==> src/rtl/counter_bank_if.sv <==
// Bus bundle for counter_bank: per-channel control codes and load values in,
// register values, status flags and event pulses out.
// "event" is a reserved word in SystemVerilog, so the event output is named event_pulse.
interface counter_bank_if #(
  parameter int DATA_WIDTH = 8,
  parameter int CHANNELS   = 4,
  parameter int CTRL_WIDTH = 3
);

  logic [CHANNELS*CTRL_WIDTH-1:0] ctrl;
  logic [CHANNELS*DATA_WIDTH-1:0] data_input;
  logic [DATA_WIDTH-1:0]          step;
  logic [1:0]                     mode;
  logic [CHANNELS*DATA_WIDTH-1:0] data_output;
  logic [CHANNELS-1:0]            zero;
  logic [CHANNELS-1:0]            max;
  logic [CHANNELS-1:0]            event_pulse;

  // The controller drives codes and operands and observes the bank.
  modport master (
    output ctrl, data_input, step, mode,
    input  data_output, zero, max, event_pulse
  );

  // The bank consumes codes and operands and reports its state.
  modport slave (
    input  ctrl, data_input, step, mode,
    output data_output, zero, max, event_pulse
  );

endinterface

==> src/rtl/counter_bank.sv <==
// Bank of independent control-coded registers.
// Each channel can hold, clear, load, or step up/down by a shared amount.
// Overflow handling is selectable as wrap, saturate or reload.
// A one-cycle event pulse marks each boundary crossing.
module counter_bank #(
  parameter int DATA_WIDTH = 8,
  parameter int CHANNELS   = 4,
  parameter int CTRL_WIDTH = 3
) (
  input logic           clk,
  input logic           rst,
  counter_bank_if.slave bus
);

  localparam logic [CTRL_WIDTH-1:0] CODE_NONE = CTRL_WIDTH'(0);
  localparam logic [CTRL_WIDTH-1:0] CODE_CLR  = CTRL_WIDTH'(1);
  localparam logic [CTRL_WIDTH-1:0] CODE_LOAD = CTRL_WIDTH'(2);
  localparam logic [CTRL_WIDTH-1:0] CODE_INCR = CTRL_WIDTH'(3);
  localparam logic [CTRL_WIDTH-1:0] CODE_DECR = CTRL_WIDTH'(4);

  localparam logic [DATA_WIDTH-1:0] ALL_ONES = '1;

  // Mode 3 is not a distinct behaviour; it falls back to wrapping.
  typedef enum logic [1:0] {
    MODE_WRAP     = 2'd0,
    MODE_SATURATE = 2'd1,
    MODE_RELOAD   = 2'd2,
    MODE_WRAP_ALT = 2'd3
  } mode_e;

  mode_e mode_sel;

  logic [DATA_WIDTH-1:0] value_q    [CHANNELS];
  logic [CHANNELS-1:0]   event_q;

  assign mode_sel = mode_e'(bus.mode);

  for (genvar ch = 0; ch < CHANNELS; ch++) begin : g_channel

    logic [CTRL_WIDTH-1:0] code;
    logic [DATA_WIDTH-1:0] load_value;
    logic [DATA_WIDTH:0]   sum;
    logic [DATA_WIDTH:0]   diff;
    logic                  overflow;
    logic                  underflow;
    logic [DATA_WIDTH-1:0] next_value;
    logic                  next_event;

    assign code       = bus.ctrl[ch*CTRL_WIDTH +: CTRL_WIDTH];
    assign load_value = bus.data_input[ch*DATA_WIDTH +: DATA_WIDTH];

    // The extra top bit of the widened sum/difference is the carry/borrow.
    // A zero step can therefore never signal a crossing.
    assign sum       = {1'b0, value_q[ch]} + {1'b0, bus.step};
    assign diff      = {1'b0, value_q[ch]} - {1'b0, bus.step};
    assign overflow  = sum[DATA_WIDTH];
    assign underflow = diff[DATA_WIDTH];

    // Decode the channel's control code into its next value and event flag.
    always_comb begin
      next_value = value_q[ch];
      next_event = 1'b0;
      case (code)
        CODE_NONE: next_value = value_q[ch];
        CODE_CLR:  next_value = '0;
        CODE_LOAD: next_value = load_value;
        CODE_INCR: begin
          if (overflow) begin
            next_event = 1'b1;
            case (mode_sel)
              MODE_SATURATE: next_value = ALL_ONES;
              MODE_RELOAD:   next_value = '0;
              default:       next_value = sum[DATA_WIDTH-1:0];
            endcase
          end else begin
            next_value = sum[DATA_WIDTH-1:0];
          end
        end
        CODE_DECR: begin
          if (underflow) begin
            next_event = 1'b1;
            case (mode_sel)
              MODE_SATURATE: next_value = '0;
              MODE_RELOAD:   next_value = load_value;
              default:       next_value = diff[DATA_WIDTH-1:0];
            endcase
          end else begin
            next_value = diff[DATA_WIDTH-1:0];
          end
        end
        default: next_value = value_q[ch];
      endcase
    end

    // Register the channel value and its event pulse.
    // Both clear asynchronously on reset.
    always_ff @(posedge clk or posedge rst) begin
      if (rst) begin
        value_q[ch] <= '0;
        event_q[ch] <= 1'b0;
      end else begin
        value_q[ch] <= next_value;
        event_q[ch] <= next_event;
      end
    end

  end

  // Pack register values onto the bus.
  // The status flags come straight off the registers with no extra latency.
  always_comb begin
    bus.data_output = '0;
    bus.zero        = '0;
    bus.max         = '0;
    for (int ch = 0; ch < CHANNELS; ch++) begin
      bus.data_output[ch*DATA_WIDTH +: DATA_WIDTH] = value_q[ch];
      bus.zero[ch] = (value_q[ch] == '0);
      bus.max[ch]  = (value_q[ch] == ALL_ONES);
    end
  end

  assign bus.event_pulse = event_q;

endmodule
==> src/flat_wrapper.sv <==
// flat-port wrapper written by rule: the top's interface ports become plain ports
module counter_bank_flat 
#(
  parameter int DATA_WIDTH = 8,
  parameter int CHANNELS   = 4,
  parameter int CTRL_WIDTH = 3
)
  (clk, rst, bus_ctrl, bus_data_input, bus_step, bus_mode, bus_data_output, bus_zero, bus_max, bus_event_pulse);
  counter_bank_if #(.DATA_WIDTH(DATA_WIDTH), .CHANNELS(CHANNELS), .CTRL_WIDTH(CTRL_WIDTH)) bus_i ();
  input logic clk;
  input logic rst;
  input wire logic [$bits(bus_i.ctrl)-1:0] bus_ctrl;
  input wire logic [$bits(bus_i.data_input)-1:0] bus_data_input;
  input wire logic [$bits(bus_i.step)-1:0] bus_step;
  input wire logic [$bits(bus_i.mode)-1:0] bus_mode;
  output wire logic [$bits(bus_i.data_output)-1:0] bus_data_output;
  output wire logic [$bits(bus_i.zero)-1:0] bus_zero;
  output wire logic [$bits(bus_i.max)-1:0] bus_max;
  output wire logic [$bits(bus_i.event_pulse)-1:0] bus_event_pulse;
  assign bus_i.ctrl = bus_ctrl;
  assign bus_i.data_input = bus_data_input;
  assign bus_i.step = bus_step;
  assign bus_i.mode = bus_mode;
  assign bus_data_output = bus_i.data_output;
  assign bus_zero = bus_i.zero;
  assign bus_max = bus_i.max;
  assign bus_event_pulse = bus_i.event_pulse;
  counter_bank #(.DATA_WIDTH(DATA_WIDTH), .CHANNELS(CHANNELS), .CTRL_WIDTH(CTRL_WIDTH)) u_core (.clk(clk), .rst(rst), .bus(bus_i));
endmodule
==> config.mk <==
export PLATFORM = ihp-sg13g2
export DESIGN_NAME = counter_bank_flat
export DESIGN_NICKNAME = d
export VERILOG_FILES = /design/src/rtl/counter_bank_if.sv /design/src/rtl/counter_bank.sv /design/src/flat_wrapper.sv
export SDC_FILE = /design/constraint.sdc
export NUM_CORES = 1
export LEC_CHECK = 0
export BUFFER_PORTS_ARGS = -buffer_cell sg13g2_buf_4
export CORE_MARGIN = 20
export CORE_UTILIZATION = 55
export CTS_CLUSTER_SIZE = 5
export DETAILED_ROUTE_END_ITERATION = 10
export GPL_TIMING_DRIVEN = 0
export PLACE_DENSITY = 0.87
export SYNTH_ARGS = -nofsm -noshare
export SYNTH_HDL_FRONTEND = slang
export SYNTH_SLANG_ARGS = --single-unit
==> constraint.sdc <==
create_clock -name clk -period 5.5 [get_ports clk]
set_clock_uncertainty 0.05 [all_clocks]
set_input_delay 0.825 -clock clk [delete_from_list [all_inputs] [get_ports clk]]
set_output_delay 0.825 -clock clk [all_outputs]
set_load 0.03 [all_outputs]
==> key figures <==
Timing
  – Pins over their fanout limit: 0
  – Fin crit share: 0.519
  – # setup viols final: 0
  – Min cycle time layout: approximately 2.9 ns
  – Setup TNS: 0 ns
  – Fin. max-slew vios: 0
  – Worst slew pin tran: about 0.37 ns
  – RSZ-0062 raised after global routing: no
  – Hold slack: roughly 0.34 ns
  – Slew Limit Headroom: 0.851
  – Fmax: between 300 and 400 MHz
  – Fin. Hold Viols: 0

Final layout
  – Area grow syn2layout: 17.3%
  – Commonest non-fill, non-tap cells in the layout: 109 x buf_1, 105 x buf_4, 101 x nand2_1, 88 x o21ai_1, 83 x nor2_1
  – Fin nets: between 1000 and 1500
  – Diode count: 0
  – Share of cells above drive strength 1: 0.140
  – Commonest non-fill, non-tap cell in the layout: buf_1

Critical path
  – CP max stage delay: between 0.2 and 0.3 ns
  – Reg2reg end: u_core.bus.data_output[15]$_DFFE_PP0P_
  – Cells along the critical path: buf_16 -> buf_1 -> buf_4 -> buf_1 -> nor2b_1 -> a21oi_2 -> a221oi_1 -> a221oi_1 -> nor2_2 -> nand2_1 -> a21o_1 -> nor3_2 -> a22oi_1 -> nand4_1
  – Crit end category: flip-flop
  – R2r startpoint: u_core.bus.data_output[9]$_DFFE_PP0P_
  – CP max stage cell: buf_1
  – WP data arrival: 2.92 ns
  – Critical path required time: ~5.6 ns
  – R2r setup slk: 3.29 ns
  – Crit path launch type: input port
  – Cells on worst reg2reg path: 12
  – Crit Path Max Fanout: 8
  – Worst Path Class, Setup: in -> reg

Placed design
  – Port Buffers: 85
  – GP Congestion: around 0.52
  – Final HPWL DP: approximately 24000 um

Worst hold path
  – Hold Path Origin: u_core.bus.data_output[0]$_DFFE_PP0P_
  – Hold path endpoint: u_core.bus.data_output[0]$_DFFE_PP0P_
  – Worst Hold Class: reg -> reg
  – Hold Crit Depth: 3

Yosys
  – Cell variety after synth: 38
  – Syn nets: just under 1000
  – Yosys warnings: 1
  – Mapped Area: approximately 10000 um2
  – #FFs+latches synth: 36
  – Post-synthesis sequential area ratio: 0.169
  – Synth Area per Inst: 11.2 um2
  – Main synth FF type: dfrbpq_1
  – Post-Synthesis Cells: 930

Floorplan
  – Die Wd: approximately 180 um
  – Core area: between 15000 and 20000 um2
  – Rows: 35
  – Die Y: 178 um
  – I/O pin count: 100
  – Die ar.: 31600 um2
  – Initial Utilization: 0.576
  – N_taps: 0

Clock tree
  – Post CTS Setup Buffer Count: 0
  – CTS tree: built
  – Hold-fix buffers, CTS: 0
  – Clock buffer depth: 2
  – Htree depth: 3
  – Clock-pin slew on the worst setup and hold paths: ~0.05 ns
  – Clock Sink Count: 36
  – Worst-skew pair later-pin latency: between 0.2 and 0.25 ns
  – Resized cells post-CTS: 0
  – CTS buffer count: 9
  – Clock root buffer: buf_4

Drt
  – Metal4 WL post-DR: 2880 um
  – DRC: 0
  – Via/cell ratio: 6.82
  – Drt initial violations: approximately 560
  – TritonRoute pass-1 iters: 5
  – WL final: 29100 um
  – Final ANT Viol Nets: 0
  – Wirelength per Cell: between 20 and 30 um
  – Highest Signal Layer: Metal5
  – Wire length on Metal3: ~13000 um
  – WL Metal2: between 10000 and 15000 um
  – Via count: 7410

Status
  – Status: complete, no violations

Flow run
  – Max-Cap Viols: 0

Pwr
  – Pwr/cell area: 132 nW/um2
  – Leakage Power: around 0.43 uW
  – Worst vdd ir: 2.23 mV

Global route
  – Global-route usage over all layers: 0.124
  – Grt total ovfl: 0
  – Largest net degree at the start of global routing: 9
  – Initial antenna violation count: 0
  – First-pass GRT wire length: 45200 um
  – Vias in the first global route: a little under 7000
-- report_power, final --
part,internal (uW),switching (uW)
Combinational,409,597
Clock,62.4,80.0
Sequential,440,27.0
-- metal layers --
metal / vias to the layer above / track usage
Metal4: 23 / 0.00505
Metal2: 3319 / 0.301
Metal1: 3558 / -
Metal5: - / 0
Metal3: 510 / 0.202
-- how the worst max path moves through the flow --
stage / from / to / slack, ns / depth (start not counted)
floorplan: bus_step[0] / u_core.bus.data_output[11]$_DFFE_PP0P_ / 3.18 / 12
global placement: bus_mode[0] / u_core.bus.data_output[5]$_DFFE_PP0P_ / 2.85 / 11
detailed placement: bus_step[1] / u_core.bus.data_output[22]$_DFFE_PP0P_ / 2.46 / 14
CTS: bus_step[1] / u_core.bus.data_output[22]$_DFFE_PP0P_ / 2.72 / 14
global route: bus_step[1] / u_core.bus.data_output[22]$_DFFE_PP0P_ / 2.55 / 14
finish: bus_step[1] / u_core.bus.data_output[22]$_DFFE_PP0P_ / 2.65 / 14
-- kinds of logic (layout without fill, tap and decap cells) --
group                  count (synthesis)  count (layout)  share of synthesized area
flip-flops                            36              36                      0.169
XOR/XNOR                              73              73                      0.101
AND/OR/NAND/NOR                      419             419                      0.353
AO/OA/AOI/OAI                        260             260                      0.261
multiplexers                           3               3                    0.00521
buffers and inverters                139             296                      0.111
-- cell type report --
type	count	area [um2]
Buffer	86	873
Clock buffer	9	131
Clock inverter	4	21.8
Fill cell	1042	5890
Inverter	53	290
Multi-Input combinational cell	755	7530
Sequential cell	36	1760
Timing Repair Buffer	144	1660
-- registers in the layout, summed over array words and instances, names as in the netlist --
register / cells
u_core.bus.data_output: 32
u_core.bus.event_pulse: 4
-- metrics by stage --
step	std cells	power, uW	worst slack, ns	utilization	cell area, um2
2_1_floorplan	930	1160	3.18	-	10500
3_3_place_gp	1015	1410	2.85	0.644	11700
3_5_place_dp	1074	1460	2.46	0.667	12100
4_1_cts	1087	1600	2.72	0.676	12300
5_1_grt	1087	1720	2.55	0.676	12300
6_report	1087	1620	2.65	0.676	12300
-- critical path: cells and delay by family --
kind | cells | cell delay [ns]
AO/OA/AOI/OAI | 5 | 0.68
buffers and inverters | 4 | 0.68
AND/OR/NAND/NOR | 5 | 0.73
-- synthesized netlist by cell type (6+ instances only) --
cell type	number	area, um2
nor2b_1	24	218
nor3_1	22	200
buf_1	50	363
buf_2	18	163
a21oi_1	72	653
and2_1	25	227
a221oi_1	36	523
nor4_1	13	142
a22oi_1	38	412
nand2b_1	40	363
nor2_2	6	65.3
or2_1	15	136
nor2_1	83	602
xor2_1	25	363
buf_4	11	160
inv_1	52	283
nand4_1	21	229
o21ai_1	88	798
a21o_1	21	267
nand3_1	41	372
xnor2_1	48	697
dfrbpq_1	36	1760
buf_8	6	142
nand2_1	101	733
Power figures use the tool's default switching activity.
